### src/rtl/ez8_uart.sv
// ez8_uart: UART peripheral on the ez8 IO register bus.
//
// Four registers at BASE_ADDR..BASE_ADDR+3:
//   +0 DATA   write pushes TX FIFO, read returns RX head (no pop)
//   +1 STATUS read {0, frame_err, overrun, tx_busy, tx_empty, tx_full, rx_full, rx_valid}
//             write-1 actions: bit0 pops RX, bit5 clears overrun, bit6 clears frame_err
//   +2 DIVLO  baud divisor low byte  (bit period = DIV+1 clk cycles)
//   +3 DIVHI  baud divisor high byte
//
// Ports:
//   clk, reset        clock, synchronous active-high reset
//   pause             pipeline stall: bus writes ignored, io_readdata holds
//   io_readaddr       read address; io_readdata is registered one cycle later
//   io_writeaddr/data write address/data, qualified by io_write_en
//   uart_rxd          asynchronous serial input (8N1)
//   uart_txd          registered serial output (8N1)
//   irq_rx            level: RX FIFO non-empty
//   irq_tx            level: TX FIFO empty and transmitter idle
module ez8_uart #(
  parameter logic [4:0]  BASE_ADDR  = 5'd8,
  parameter int          FIFO_DEPTH = 4,
  parameter logic [15:0] DIV_RESET  = 16'd433
) (
  input  logic       clk,
  input  logic       reset,
  input  logic       pause,
  input  logic [4:0] io_readaddr,
  output logic [7:0] io_readdata,
  input  logic [4:0] io_writeaddr,
  input  logic [7:0] io_writedata,
  input  logic       io_write_en,
  input  logic       uart_rxd,
  output logic       uart_txd,
  output logic       irq_rx,
  output logic       irq_tx
);

  localparam int AW = $clog2(FIFO_DEPTH);

  typedef enum logic [1:0] {
    ST_IDLE  = 2'd0,
    ST_START = 2'd1,
    ST_DATA  = 2'd2,
    ST_STOP  = 2'd3
  } uart_state_e;

  // Register state
  logic [15:0] div_r;
  logic        overrun_r;
  logic        frame_err_r;

  // TX FIFO and transmitter
  logic [7:0]  tx_mem_r [FIFO_DEPTH];
  logic [AW:0] tx_wr_ptr_r;
  logic [AW:0] tx_rd_ptr_r;
  uart_state_e tx_state_r;
  logic [15:0] tx_cnt_r;
  logic [7:0]  tx_shift_r;
  logic [2:0]  tx_bit_r;

  // RX synchronizer, receiver and FIFO
  logic        rx_meta_r;
  logic        rx_sync_r;
  logic        rx_prev_r;
  uart_state_e rx_state_r;
  logic [15:0] rx_cnt_r;
  logic [7:0]  rx_shift_r;
  logic [2:0]  rx_bit_r;
  logic [7:0]  rx_mem_r [FIFO_DEPTH];
  logic [AW:0] rx_wr_ptr_r;
  logic [AW:0] rx_rd_ptr_r;

  // Combinational decode and status
  logic        wr_hit_s;
  logic        wr_data_s;
  logic        wr_stat_s;
  logic        wr_divlo_s;
  logic        wr_divhi_s;
  logic        tx_empty_s;
  logic        tx_full_s;
  logic        tx_busy_s;
  logic        tx_pop_s;
  logic        tx_push_s;
  logic        rx_valid_s;
  logic        rx_full_s;
  logic        rx_pop_s;
  logic        rx_stop_done_s;
  logic        rx_push_req_s;
  logic        rx_push_s;
  logic        overrun_set_s;
  logic        frame_err_set_s;
  logic        rx_fall_s;
  logic [15:0] rx_half_s;
  logic [7:0]  status_s;
  logic [7:0]  rd_mux_s;

  // Block is 4-aligned, so the upper three address bits select it and the low two pick the register.
  assign wr_hit_s   = io_write_en && !pause && (io_writeaddr[4:2] == BASE_ADDR[4:2]);
  assign wr_data_s  = wr_hit_s && (io_writeaddr[1:0] == 2'd0);
  assign wr_stat_s  = wr_hit_s && (io_writeaddr[1:0] == 2'd1);
  assign wr_divlo_s = wr_hit_s && (io_writeaddr[1:0] == 2'd2);
  assign wr_divhi_s = wr_hit_s && (io_writeaddr[1:0] == 2'd3);

  // Extra wrap bit distinguishes full from empty when the index bits match.
  assign tx_empty_s = (tx_wr_ptr_r == tx_rd_ptr_r);
  assign tx_full_s  = (tx_wr_ptr_r[AW] != tx_rd_ptr_r[AW]) &&
                      (tx_wr_ptr_r[AW-1:0] == tx_rd_ptr_r[AW-1:0]);
  assign tx_busy_s  = (tx_state_r != ST_IDLE);
  assign tx_pop_s   = (tx_state_r == ST_IDLE) && !tx_empty_s;
  // A full FIFO still accepts a push when the transmitter drains an entry in the same cycle.
  assign tx_push_s  = wr_data_s && (!tx_full_s || tx_pop_s);

  assign rx_valid_s = (rx_wr_ptr_r != rx_rd_ptr_r);
  assign rx_full_s  = (rx_wr_ptr_r[AW] != rx_rd_ptr_r[AW]) &&
                      (rx_wr_ptr_r[AW-1:0] == rx_rd_ptr_r[AW-1:0]);
  assign rx_pop_s   = wr_stat_s && io_writedata[0] && rx_valid_s;

  assign rx_fall_s       = rx_prev_r && !rx_sync_r;
  assign rx_stop_done_s  = (rx_state_r == ST_STOP) && (rx_cnt_r == 16'd0);
  assign rx_push_req_s   = rx_stop_done_s && rx_sync_r;
  assign frame_err_set_s = rx_stop_done_s && !rx_sync_r;
  assign rx_push_s       = rx_push_req_s && (!rx_full_s || rx_pop_s);
  assign overrun_set_s   = rx_push_req_s && rx_full_s && !rx_pop_s;

  // Half bit period minus one, i.e. ((DIV+1)>>1)-1, without a 17-bit intermediate.
  assign rx_half_s = {1'b0, div_r[15:1]} - {15'd0, ~div_r[0]};

  assign status_s = {1'b0, frame_err_r, overrun_r, tx_busy_s, tx_empty_s,
                     tx_full_s, rx_full_s, rx_valid_s};

  assign irq_rx = rx_valid_s;
  assign irq_tx = tx_empty_s && !tx_busy_s;

  // Read data multiplexer; unmapped addresses return zero.
  always_comb begin
    rd_mux_s = 8'd0;
    if (io_readaddr[4:2] == BASE_ADDR[4:2]) begin
      case (io_readaddr[1:0])
        2'd0:    rd_mux_s = rx_mem_r[rx_rd_ptr_r[AW-1:0]];
        2'd1:    rd_mux_s = status_s;
        2'd2:    rd_mux_s = div_r[7:0];
        2'd3:    rd_mux_s = div_r[15:8];
        default: rd_mux_s = 8'd0;
      endcase
    end else begin
      rd_mux_s = 8'd0;
    end
  end

  // Registered read data, held while the pipeline is paused.
  always_ff @(posedge clk) begin
    if (reset) begin
      io_readdata <= 8'd0;
    end else if (!pause) begin
      io_readdata <= rd_mux_s;
    end
  end

  // Baud divisor register bytes.
  always_ff @(posedge clk) begin
    if (reset) begin
      div_r <= DIV_RESET;
    end else begin
      if (wr_divlo_s) div_r[7:0]  <= io_writedata;
      if (wr_divhi_s) div_r[15:8] <= io_writedata;
    end
  end

  // Sticky error flags; a same-cycle set beats a write-1 clear.
  always_ff @(posedge clk) begin
    if (reset) begin
      overrun_r   <= 1'b0;
      frame_err_r <= 1'b0;
    end else begin
      if (overrun_set_s)                         overrun_r <= 1'b1;
      else if (wr_stat_s && io_writedata[5])     overrun_r <= 1'b0;
      if (frame_err_set_s)                       frame_err_r <= 1'b1;
      else if (wr_stat_s && io_writedata[6])     frame_err_r <= 1'b0;
    end
  end

  // TX FIFO storage; contents need no reset because the pointers define validity.
  always_ff @(posedge clk) begin
    if (tx_push_s) tx_mem_r[tx_wr_ptr_r[AW-1:0]] <= io_writedata;
  end

  // TX FIFO pointers.
  always_ff @(posedge clk) begin
    if (reset) begin
      tx_wr_ptr_r <= '0;
      tx_rd_ptr_r <= '0;
    end else begin
      if (tx_push_s) tx_wr_ptr_r <= tx_wr_ptr_r + {{AW{1'b0}}, 1'b1};
      if (tx_pop_s)  tx_rd_ptr_r <= tx_rd_ptr_r + {{AW{1'b0}}, 1'b1};
    end
  end

  // Transmitter FSM; every non-idle state lasts DIV+1 cycles and uart_txd changes with the state.
  always_ff @(posedge clk) begin
    if (reset) begin
      tx_state_r <= ST_IDLE;
      tx_cnt_r   <= 16'd0;
      tx_shift_r <= 8'd0;
      tx_bit_r   <= 3'd0;
      uart_txd   <= 1'b1;
    end else begin
      case (tx_state_r)
        ST_IDLE: begin
          if (tx_pop_s) begin
            tx_shift_r <= tx_mem_r[tx_rd_ptr_r[AW-1:0]];
            tx_cnt_r   <= div_r;
            uart_txd   <= 1'b0;
            tx_state_r <= ST_START;
          end else begin
            uart_txd   <= 1'b1;
          end
        end
        ST_START: begin
          if (tx_cnt_r == 16'd0) begin
            tx_cnt_r   <= div_r;
            uart_txd   <= tx_shift_r[0];
            tx_bit_r   <= 3'd0;
            tx_state_r <= ST_DATA;
          end else begin
            tx_cnt_r <= tx_cnt_r - 16'd1;
          end
        end
        ST_DATA: begin
          if (tx_cnt_r == 16'd0) begin
            tx_cnt_r <= div_r;
            if (tx_bit_r == 3'd7) begin
              uart_txd   <= 1'b1;
              tx_state_r <= ST_STOP;
            end else begin
              uart_txd   <= tx_shift_r[1];
              tx_shift_r <= {1'b0, tx_shift_r[7:1]};
              tx_bit_r   <= tx_bit_r + 3'd1;
            end
          end else begin
            tx_cnt_r <= tx_cnt_r - 16'd1;
          end
        end
        ST_STOP: begin
          if (tx_cnt_r == 16'd0) begin
            tx_state_r <= ST_IDLE;
          end else begin
            tx_cnt_r <= tx_cnt_r - 16'd1;
          end
        end
        default: begin
          tx_state_r <= ST_IDLE;
          uart_txd   <= 1'b1;
        end
      endcase
    end
  end

  // Two-flop synchronizer for uart_rxd plus a delayed copy for falling-edge detection.
  always_ff @(posedge clk) begin
    if (reset) begin
      rx_meta_r <= 1'b1;
      rx_sync_r <= 1'b1;
      rx_prev_r <= 1'b1;
    end else begin
      rx_meta_r <= uart_rxd;
      rx_sync_r <= rx_meta_r;
      rx_prev_r <= rx_sync_r;
    end
  end

  // Receiver FSM; the start bit is re-checked at mid-bit to reject glitches.
  always_ff @(posedge clk) begin
    if (reset) begin
      rx_state_r <= ST_IDLE;
      rx_cnt_r   <= 16'd0;
      rx_shift_r <= 8'd0;
      rx_bit_r   <= 3'd0;
    end else begin
      case (rx_state_r)
        ST_IDLE: begin
          if (rx_fall_s) begin
            rx_cnt_r   <= rx_half_s;
            rx_state_r <= ST_START;
          end
        end
        ST_START: begin
          if (rx_cnt_r == 16'd0) begin
            if (rx_sync_r) begin
              rx_state_r <= ST_IDLE;
            end else begin
              rx_cnt_r   <= div_r;
              rx_bit_r   <= 3'd0;
              rx_state_r <= ST_DATA;
            end
          end else begin
            rx_cnt_r <= rx_cnt_r - 16'd1;
          end
        end
        ST_DATA: begin
          if (rx_cnt_r == 16'd0) begin
            rx_shift_r <= {rx_sync_r, rx_shift_r[7:1]};
            rx_cnt_r   <= div_r;
            if (rx_bit_r == 3'd7) begin
              rx_state_r <= ST_STOP;
            end else begin
              rx_bit_r <= rx_bit_r + 3'd1;
            end
          end else begin
            rx_cnt_r <= rx_cnt_r - 16'd1;
          end
        end
        ST_STOP: begin
          // Stop-bit evaluation (push or frame error) is decoded combinationally from this state.
          if (rx_cnt_r == 16'd0) begin
            rx_state_r <= ST_IDLE;
          end else begin
            rx_cnt_r <= rx_cnt_r - 16'd1;
          end
        end
        default: begin
          rx_state_r <= ST_IDLE;
        end
      endcase
    end
  end

  // RX FIFO storage.
  always_ff @(posedge clk) begin
    if (rx_push_s) rx_mem_r[rx_wr_ptr_r[AW-1:0]] <= rx_shift_r;
  end

  // RX FIFO pointers.
  always_ff @(posedge clk) begin
    if (reset) begin
      rx_wr_ptr_r <= '0;
      rx_rd_ptr_r <= '0;
    end else begin
      if (rx_push_s) rx_wr_ptr_r <= rx_wr_ptr_r + {{AW{1'b0}}, 1'b1};
      if (rx_pop_s)  rx_rd_ptr_r <= rx_rd_ptr_r + {{AW{1'b0}}, 1'b1};
    end
  end

endmodule

### config.mk
export PLATFORM = ihp-sg13g2
export DESIGN_NAME = ez8_uart
export DESIGN_NICKNAME = d
export VERILOG_FILES = /design/src/rtl/ez8_uart.sv
export SDC_FILE = /design/constraint.sdc
export NUM_CORES = 1
export LEC_CHECK = 0
export BUFFER_PORTS_ARGS = -buffer_cell sg13g2_buf_2
export CAP_MARGIN = 10
export CORE_MARGIN = 35
export CORE_UTILIZATION = 45
export DETAILED_ROUTE_END_ITERATION = 10
export PLACE_DENSITY = 0.65
export SLEW_MARGIN = 0
export SYNTH_ARGS = -nofsm -noshare
export SYNTH_HDL_FRONTEND = slang
export SYNTH_SLANG_ARGS = --single-unit
### constraint.sdc
create_clock -name clk -period 1.5 [get_ports clk]
set_clock_uncertainty 0.15 [all_clocks]
set_input_delay 0.225 -clock clk [delete_from_list [all_inputs] [get_ports clk]]
set_output_delay 0.225 -clock clk [all_outputs]
set_load 0.1 [all_outputs]
==> flow_summary_export.csv, run 1 <==
group,metric,value,unit
outcome,status,"complete, but fails checks",
outcome,violations,"max-fanout violations, negative setup slack",
detailed_routing,wl_metal4,1529,um
pwr,cellPowerDensity,637.2,mW/mm^2
cells_and_area,nFillCells,1886,
timing,final.hold.worst_slack,0.05468,ns
timing,setup_tns,-1.597,ns
logic_synthesis,syn-mean-instance-area,17.55,um^2
detailed_routing,via_per_inst,5.923,
cells_and_area,regArea,0.008259,mm^2
logic_synthesis,synth-seq-cells,168,
timing,slew_viol_final,0,
detailed_routing,wl_metal3,16470,um
detailed_routing,num_vias,8179,
global_routing,grt_pass1_wl,55380,um
floorplan,start_util,0.4653,
cells_and_area,nNetsFinal,1396,
logic_synthesis,synth_simple_gate_area_frac,0.1778,
flow_run,drv_cap,0,
min_path,min_from,"io_writedata[0]",
timing,setup_ws,-0.07296,ns
worst_setup_path,path_class,"flip-flop to primary output",
floorplan,pin_count,34,
floorplan,die-area,0.07018,mm^2
clocking,htreeDepth,5,
min_path,hold_class,"primary input to flip-flop",
timing,grt_setup_unrepaired,"true",
timing,clock.fmax,635.7,MHz
timing,tightest_slew,0.2665,ns
logic_synthesis,synth_xor_area_frac,0.02208,
clocking,clk_latency,0.38,ns
pwr,power,14.04,mW
placed_design,io_buffers,33,
logic_synthesis,muxShareOfSynthArea,0.1425,
clocking,clockBufferDepth,3,
placed_design,gp_congestion,0.4992,
worst_setup_path,critPathLaunchType,"flip-flop",
global_routing,grt_max_degree,17,
cells_and_area,drive_gt1_frac,0.1629,
placed_design,placed_area,0.01950,mm^2
logic_synthesis,synth_cell_types,36,
logic_synthesis,yosysSeqAreaShare,0.4815,
floorplan,rows,50,
cells_and_area,postLayoutCellArea,0.02204,mm^2
clocking,clkTransAtPathRegs,0.03,ns
logic_synthesis,synth_top_area_frac,0.4815,
global_routing,overflow,0,
timing,finalHoldViolCount,0,
detailed_routing,drcViolationCount,0,
worst_setup_path,path_max_fanout,3,
global_routing,grt_antenna_before_repair,0,
timing,drv_fanout,1,
cells_and_area,multi_input_area,0.008078,mm^2
logic_synthesis,synth_comb_area_leader,"simple AND/OR/NAND/NOR gates",
worst_setup_path,worstReg2RegStart,"rx_cnt_r[4]",
logic_synthesis,ys.warnings.count,1,
clocking,numCtsBuffers,49,
global_routing,grt.total_usage,0.06740,
timing,setup_violations,50,
logic_synthesis,synthCells,974,
clocking,clock_sinks,168,
detailed_routing,wl_metal2,18250,um
worst_setup_path,critPathArrivalTime,1.20,ns
pwr,ir_drop,0.009146,V
clocking,cts_tree,"built",
logic_synthesis,ys_top_cells_by_area,"dfrbpq_1 (48%), mux2_1 (9.1%), mux4_1 (5.1%)",
detailed_routing,drt_wl_total,36260,um
floorplan,core-area,0.03674,mm^2
worst_setup_path,worstPathRequired,1.12,ns
floorplan,nWellTaps,0,
cells_and_area,antenna_cells,0,
cells_and_area,syn2layout_area_growth,28.90,%
clocking,clock-root-buffer,"buf_8",
cells_and_area,final_core_util,0.5998,
timing,post-route-period-util,1.049,
floorplan,die_h,264.9,um
logic_synthesis,synth_compound_area_frac,0.1171,
detailed_routing,dr.pass1.iters,5,
placed_design,dp_cells,1263,
worst_setup_path,cp-end-kind,"primary output",
timing,slew_headroom,0.8937,
placed_design,hpwl,26530,um
logic_synthesis,synth_top_area_cell,"dfrbpq_1",
placed_design,post-place-ws,-0.1345,ns
floorplan,die_x,264.9,um
logic_synthesis,netlist_area,0.01710,mm^2
detailed_routing,wl_per_cell,26.26,um
worst_setup_path,startpoint,"tx_rd_ptr_r[0]",
pwr,leakage,1061,nW
timing,min_period,1.573,ns
detailed_routing,first_iter_violations,465,
global_routing,grt_pass1_vias,8278,
cells_and_area,fin_cells,1381,
detailed_routing,drtAntennaViolNets,0,
critical path: stages, from the launching register on:
cell      delay, ns
dfrbpq_2       0.19
xor2_1         0.12
nor3_2         0.12
buf_2          0.12
nand2_2        0.08
inv_4          0.04
buf_8          0.07
buf_16         0.08
registers in the layout, summed over array words and instances (netlist names), named ones only:
signal / cells
tx_shift_r: 8
rx_cnt_r: 16
tx_wr_ptr_r: 3
div_r: 16
tx_bit_r: 3
frame_err_r: 1
rx_mem_r: 32
rx_prev_r: 1
rx_sync_r: 1
rx_state_r: 2
rx_rd_ptr_r: 3
rx_shift_r: 8
rx_bit_r: 3
tx_mem_r: 32
io_readdata: 8
rx_wr_ptr_r: 3
overrun_r: 1
tx_cnt_r: 16
tx_state_r: 2
tx_rd_ptr_r: 3
rx_meta_r: 1
uart_txd: 1
worst paths after layout:
kind,cells after the start,end,slack (ns)
hold reg to reg,1,rx_sync_r,0.13
setup reg to reg,8,rx_mem_r[0][2],-0.07
setup / recovery,7,irq_tx,-0.07
hold / removal,4,flip-flop,0.05
per-layer routing:
metal | vias to the layer above | share of wire | global-route usage
Metal5 | - | 0.00050 | 0
Metal3 | 255 | 0.45 | 0.1116
Metal4 | 5 | 0.042 | 0.0001834
Metal2 | 3690 | 0.50 | 0.1628
Metal1 | 4229 | - | -
where the power goes:
group | switching [mW] | total [mW] | internal (mW)
Clock | 1.51 | 4.70 | 3.19
Combinational | 1.56 | 3.01 | 1.45
Sequential | 0.0599 | 6.33 | 6.27
Total | 3.13 | 14.0 | 10.9
cell usage after synthesis, drive strengths merged:
cell and instances:
and2 16, nor4 14, nor2 60, xor2 12, or2 7, xnor2 14
a21o 13, nor3 32, dfrbpq 168, buf 104, mux2 86, a22oi 30
nor2b 14, inv 28, nand3b 11, nand2b 18, nand3 39, nand4 8
tiehi 1, a221oi 10, or4 9, and4 2, nand2 89, or3 9
mux4 23, o21ai 75, and3 7, a21oi 75
cell type report:
| type | instances | area share |
|---|---|---|
| flip-flops and latches | 168 | 0.3748 |
| multi-input cells | 673 | 0.3666 |
| repair buffers | 285 | 0.1252 |
| clock buffers | 51 | 0.06892 |
| tie cells | 168 | 0.05533 |
| inverters | 28 | 0.007163 |
| clock inverters | 8 | 0.001976 |
logic make-up after synthesis:
group / count (synthesis)
XOR/XNOR: 26
AND/OR/NAND/NOR: 335
buffers and inverters: 132
multiplexers: 109
AO/OA/AOI/OAI: 203
other: 1
flip-flops: 168
placed cells by master (no fill, tap or decap), drive strengths merged:
cell type	n
a21o	13
a21oi	75
a221oi	10
a22oi	30
and2	16
and3	7
and4	2
buf	327
dfrbpq	168
dlygate4sd3	9
inv	36
mux2	86
mux4	23
nand2	89
nand2b	18
nand3	39
nand3b	11
nand4	8
nor2	60
nor2b	14
nor3	32
nor4	14
o21ai	75
or2	7
or3	9
or4	9
tiehi	168
xnor2	14
xor2	12
what timing repair did:
action / in CTS / in global routing
endpoints found under the setup margin: 76 / 127
gates resized for setup: 24 / 77
hold buffers: 9 / 0
gates cloned: 0 / 0
pin swaps: 19 / 70
hold endpoints to repair: 44 / 0
setup buffers: 13 / 39
(Power assumes the default switching activity.)
==> run 2, diff against run 1 <==
Settings changed: BUFFER_PORTS_ARGS -buffer_cell sg13g2_buf_2 to unset, CORE_ASPECT_RATIO set to 1.5, DONT_BUFFER_PORTS set to 1, PLACE_DENSITY 0.65 to 0.64.
==> flow_summary_export.csv, run 2 (synthesized netlist as in run 1, its figures left out) <==
group,metric,value,unit
outcome,status,"complete, but fails checks",
outcome,violations,"max-fanout violations, negative setup slack",
clocking,clockBufferDepth,3,
global_routing,grt_pass1_vias,8111,
timing,post-route-period-util,1.046,
min_path,min_from,"pause",
clocking,clock_sinks,168,
worst_setup_path,worstPathRequired,1.60,ns
timing,slew_headroom,0.8389,
min_path,worstHoldEndpoint,"div_r[12]",
cells_and_area,postLayoutCellArea,0.02214,mm^2
global_routing,grt_max_degree,81,
placed_design,dp_cells,1231,
pwr,p_clk_frac,0.336,
floorplan,nWellTaps,0,
detailed_routing,drcViolationCount,0,
cells_and_area,drive_gt1_frac,0.1639,
clocking,clk_latency,0.38,ns
placed_design,hpwl,26920,um
global_routing,grt.total_usage,0.06944,
floorplan,pin_count,34,
floorplan,core-area,0.03724,mm^2
timing,setup_tns,-1.836,ns
global_routing,grt_antenna_before_repair,0,
global_routing,overflow,0,
min_path,worstHoldPathCells,4,
worst_setup_path,r2r_setup_slack,-0.07,ns
detailed_routing,first_iter_violations,541,
timing,tightest_slew,0.4039,ns
worst_setup_path,critPathArrivalTime,1.67,ns
global_routing,grt_pass1_wl,56480,um
cells_and_area,nNetsFinal,1377,
clocking,cts_tree,"built",
pwr,p_int,10.85,mW
timing,setup_violations,53,
worst_setup_path,reg2regPathDepth,8,
cells_and_area,final_common_cell,"tiehi",
detailed_routing,num_vias,8209,
detailed_routing,drt_wl_total,37780,um
pwr,cellPowerDensity,630.4,mW/mm^2
floorplan,rows,62,
placed_design,post-place-ws,-0.08670,ns
clocking,numCtsBuffers,49,
timing,finalHoldViolCount,0,
floorplan,die_h,308.7,um
worst_setup_path,critPathLaunchType,"flip-flop",
pwr,switching_power,3.108,mW
detailed_routing,drtAntennaViolNets,0,
detailed_routing,wl_per_cell,27.76,um
placed_design,io_buffers,0,
floorplan,start_util,0.4591,
worst_setup_path,path_class,"flip-flop to flip-flop",
clocking,clkTransAtPathRegs,0.03,ns
min_path,hold_class,"primary input to flip-flop",
cells_and_area,final_cell_mix,"tiehi (168), buf_1 (162), dfrbpq_1 (156), mux2_1 (86), o21ai_1 (75)",
pwr,swShare,0.2227,
placed_design,placed_area,0.01923,mm^2
timing,slew_viol_final,0,
worst_setup_path,cp-end-kind,"flip-flop",
flow_run,drv_cap,0,
cells_and_area,fin_cells,1361,
worst_setup_path,path_max_fanout,8,
clocking,htreeDepth,5,
placed_design,gp_congestion,0.4946,
timing,drv_fanout,3,
detailed_routing,via_per_inst,6.032,
floorplan,die_x,229.1,um
pwr,pwr-share-comb,0.211,
timing,setup_ws,-0.06839,ns
worst_setup_path,rr_endpoint,"rx_mem_r[3][5]",
timing,min_period,1.568,ns
pwr,ir_drop,0.01874,V
timing,grt_setup_unrepaired,"true",
timing,clock.fmax,637.6,MHz
detailed_routing,dr.pass1.iters,4,
cells_and_area,antenna_cells,0,
worst_setup_path,worstReg2RegStart,"rx_cnt_r[0]",
pwr,pwr-share-seq,0.453,
pwr,leakage,1075,nW
cells_and_area,nFillCells,1986,
cells_and_area,syn2layout_area_growth,29.52,%
clocking,clock-root-buffer,"buf_8",
floorplan,die-area,0.07074,mm^2
## run 2: cell types whose count changed in the layout (fill, tap and decap cells not counted), moves of 12 or more
cell           before  now
buf_2              69   48
buf_1             174  162
nand2_1            77   61
dlygate4sd3_1       9   24
nand2_2            12   28
## run 2: final cells by class
class	instances	area [um^2]	share of cell area
clock buffer	50	1511	0.06826
inverter	28	157.9	0.007129
clock inverter	8	43.55	0.001967
sequential	168	8252	0.3727
timing repair buffer	266	2772	0.1252
multi-input combinational	673	8185	0.3697
tie	168	1219	0.05507
## run 2: metrics by stage
step,power (mW),utilization,hold WS [ns]
floorplan,8.045,-,0.1165
global placement,8.780,0.5165,0.1180
detailed placement,8.799,0.5165,0.1226
CTS,13.79,0.5769,-0.2246
global route,14.42,0.5946,0.02485
finish,13.96,0.5946,0.03048
## run 2: critical path, stage by stage (launching register included)
cell and delay [ns]:
dfrbpq_2 0.18, nor4_2 0.18, and3_2 0.20, nand4_1 0.11, buf_2 0.12, a21oi_2 0.09
nand3_1 0.15, buf_8 0.14, mux2_1 0.14
## run 2: what timing repair did
| action | CTS | global route |
|---|---|---|
| setup buffers | 24 | 28 |
| hold endpoints to repair | 115 | 71 |
| resized for setup | 32 | 93 |
| setup endpoints to repair | 100 | 134 |
| hold buffers | 22 | 3 |
| pin swaps | 24 | 67 |
## run 2: how the worst max path moves through the flow
stage | from | endpoint | slack (ns) | cells after the start
floorplan | rx_wr_ptr_r[1] | io_readdata[0] | -0.28 | 6
global placement | io_writeaddr[2] | tx_mem_r[0][7] | -0.06 | 7
detailed placement | io_writeaddr[2] | tx_mem_r[0][4] | -0.09 | 7
CTS | tx_wr_ptr_r[1] | irq_tx | -0.17 | 8
global route | rx_cnt_r[0] | rx_mem_r[3][1] | -0.18 | 8
finish | rx_cnt_r[0] | rx_mem_r[3][5] | -0.07 | 8
## run 2: power groups by stage
stage	Clock (mW)	Combinational, mW	Sequential (mW)
after CTS	4.73	2.74	6.33
after global placement	0	2.41	6.37
after detailed placement	0	2.42	6.38
after global routing	4.93	3.15	6.34
after floorplan	0	1.67	6.38
final	4.69	2.94	6.33
## run 2: layer usage
layer | GRT usage | routed length [um] | part of all wire
Metal2 | 0.1845 | 20740 | 0.55
Metal3 | 0.1002 | 14990 | 0.40
Metal4 | 0.001712 | 2030 | 0.054
Metal5 | 0 | 18 | 0.00048
==> run 3, diff against run 2 <==
Settings changed: SETUP_SLACK_MARGIN set to 0.02.
==> flow_summary_export.csv, run 3 (synthesized netlist as in run 1, its figures left out) <==
group,metric,value,unit
outcome,status,"complete, but fails checks",
outcome,violations,"negative hold slack, max-fanout violations, negative setup slack",
floorplan,core-area,0.03724,mm^2
cells_and_area,antenna_cells,0,
worst_setup_path,worstPathRequired,1.59,ns
cells_and_area,nFillCells,1877,
global_routing,grt_antenna_before_repair,0,
cells_and_area,nNetsFinal,1414,
worst_setup_path,critPathArrivalTime,1.69,ns
cells_and_area,final_common_cell,"buf_1",
floorplan,start_util,0.4591,
detailed_routing,drtAntennaViolNets,0,
floorplan,die-area,0.07074,mm^2
timing,slew_headroom,0.8735,
min_path,worstHoldEndpoint,"io_readdata[7]",
pwr,switching_power,3.152,mW
global_routing,grt_max_degree,81,
pwr,cellPowerDensity,625.4,mW/mm^2
clocking,clkTransAtPathRegs,0.03,ns
global_routing,grt_pass1_wl,56810,um
cells_and_area,syn2layout_area_growth,32.86,%
min_path,min_from,"io_readaddr[0]",
detailed_routing,wl_per_cell,28.25,um
floorplan,die_x,229.1,um
placed_design,gp_congestion,0.4980,
detailed_routing,drt_wl_total,39460,um
timing,setup_tns,-2.384,ns
timing,grt_setup_unrepaired,"true",
floorplan,rows,62,
timing,finalHoldViolCount,1,
clocking,clock_sinks,168,
timing,min_period,1.592,ns
detailed_routing,dr.pass1.iters,4,
pwr,pwr-share-comb,0.225,
floorplan,nWellTaps,0,
pwr,pwr-share-seq,0.446,
clocking,clockBufferDepth,3,
global_routing,grt_pass1_vias,8036,
worst_setup_path,cp-end-kind,"flip-flop",
cells_and_area,drive_gt1_frac,0.1632,
timing,slew_viol_final,0,
placed_design,post-place-ws,-0.07695,ns
timing,clock.fmax,628.1,MHz
clocking,cts_tree,"built",
timing,drv_fanout,2,
clocking,clock-root-buffer,"buf_8",
clocking,numCtsBuffers,49,
timing,tightest_slew,0.3172,ns
worst_setup_path,r2r_setup_slack,-0.09,ns
detailed_routing,drcViolationCount,0,
placed_design,hpwl,27370,um
worst_setup_path,worstReg2RegStart,"rx_cnt_r[11]",
worst_setup_path,critPathLaunchType,"flip-flop",
detailed_routing,first_iter_violations,502,
pwr,leakage,1066,nW
cells_and_area,final_cell_mix,"buf_1 (177), tiehi (168), dfrbpq_1 (151), mux2_1 (86), o21ai_1 (75)",
placed_design,io_buffers,0,
global_routing,overflow,0,
floorplan,die_h,308.7,um
pwr,swShare,0.2219,
floorplan,pin_count,34,
min_path,worstHoldPathCells,4,
worst_setup_path,reg2regPathDepth,8,
pwr,p_clk_frac,0.329,
timing,final.hold.worst_slack,-0.01466,ns
timing,setup_violations,54,
worst_setup_path,path_max_fanout,4,
timing,post-route-period-util,1.061,
timing,setup_ws,-0.09205,ns
worst_setup_path,path_class,"flip-flop to flip-flop",
detailed_routing,num_vias,8496,
detailed_routing,via_per_inst,6.082,
pwr,ir_drop,0.01592,V
pwr,p_int,11.05,mW
min_path,hold_class,"primary input to flip-flop",
cells_and_area,multi_input_area,0.008152,mm^2
flow_run,drv_cap,0,
clocking,htreeDepth,5,
worst_setup_path,rr_endpoint,"rx_cnt_r[10]",
global_routing,grt.total_usage,0.07071,
cells_and_area,regArea,0.008261,mm^2
clocking,clk_latency,0.38,ns
## run 3: final cells by class
type	count	area share
Tie cell	168	0.05368
Clock inverter	8	0.001917
Multi-Input combinational cell	673	0.3589
Inverter	28	0.006950
Clock buffer	49	0.06622
Sequential cell	168	0.3637
Timing Repair Buffer	303	0.1486
## run 3: power groups by stage
stage               clock, mW  sequential (mW)  combinational [mW]
CTS                      4.71             6.33                2.78
floorplan                   0             6.38                1.67
global route             4.90             6.34                3.42
finish                   4.67             6.33                3.20
global placement            0             6.38                2.41
detailed placement          0             6.38                2.40
## run 3: repair_timing
action	CTS	global route
endpoints found under the hold margin	117	67
endpoints found under the setup margin	78	125
setup buffers	36	41
gates cloned	0	0
hold buffers	29	6
resized for setup	44	93
pin swaps	39	80
## run 3: worst max-delay path by stage
stage / from / end
CTS: tx_rd_ptr_r[1] / irq_tx
global placement: rx_cnt_r[7] / rx_mem_r[0][0]
floorplan: rx_wr_ptr_r[1] / io_readdata[0]
finish: rx_cnt_r[11] / rx_cnt_r[10]
detailed placement: tx_cnt_r[15] / tx_shift_r[5]
global route: rx_cnt_r[11] / rx_cnt_r[10]
## run 3: critical path, stage by stage, from the launching register on
cell,delay (ns)
dfrbpq_1,0.17
or4_1,0.27
buf_1,0.10
or2_1,0.15
o21ai_1,0.19
buf_2,0.14
a21oi_2,0.05
o21ai_1,0.13
a21oi_1,0.10
## run 3: stage by stage
step,instances,power [mW],utilization,area (um^2),hold WS (ns)
final,1397,14.20,0.6100,22710,-0.01466
after global routing,1397,14.66,0.6100,22710,0.001707
after CTS,1355,13.82,0.5851,21790,-0.1977
after detailed placement,1234,8.788,0.5173,19260,0.1229
after global placement,1234,8.787,0.5173,19260,0.1195
after floorplan,1141,8.051,-,18430,0.1165
## run 3: per-layer routing
layer,vias to the layer above,wire (um),track usage
Metal1,4266,-,-
Metal2,3855,21350,0.1914
Metal3,369,15050,0.09900
Metal4,6,3037,0.002018
Metal5,-,23,0
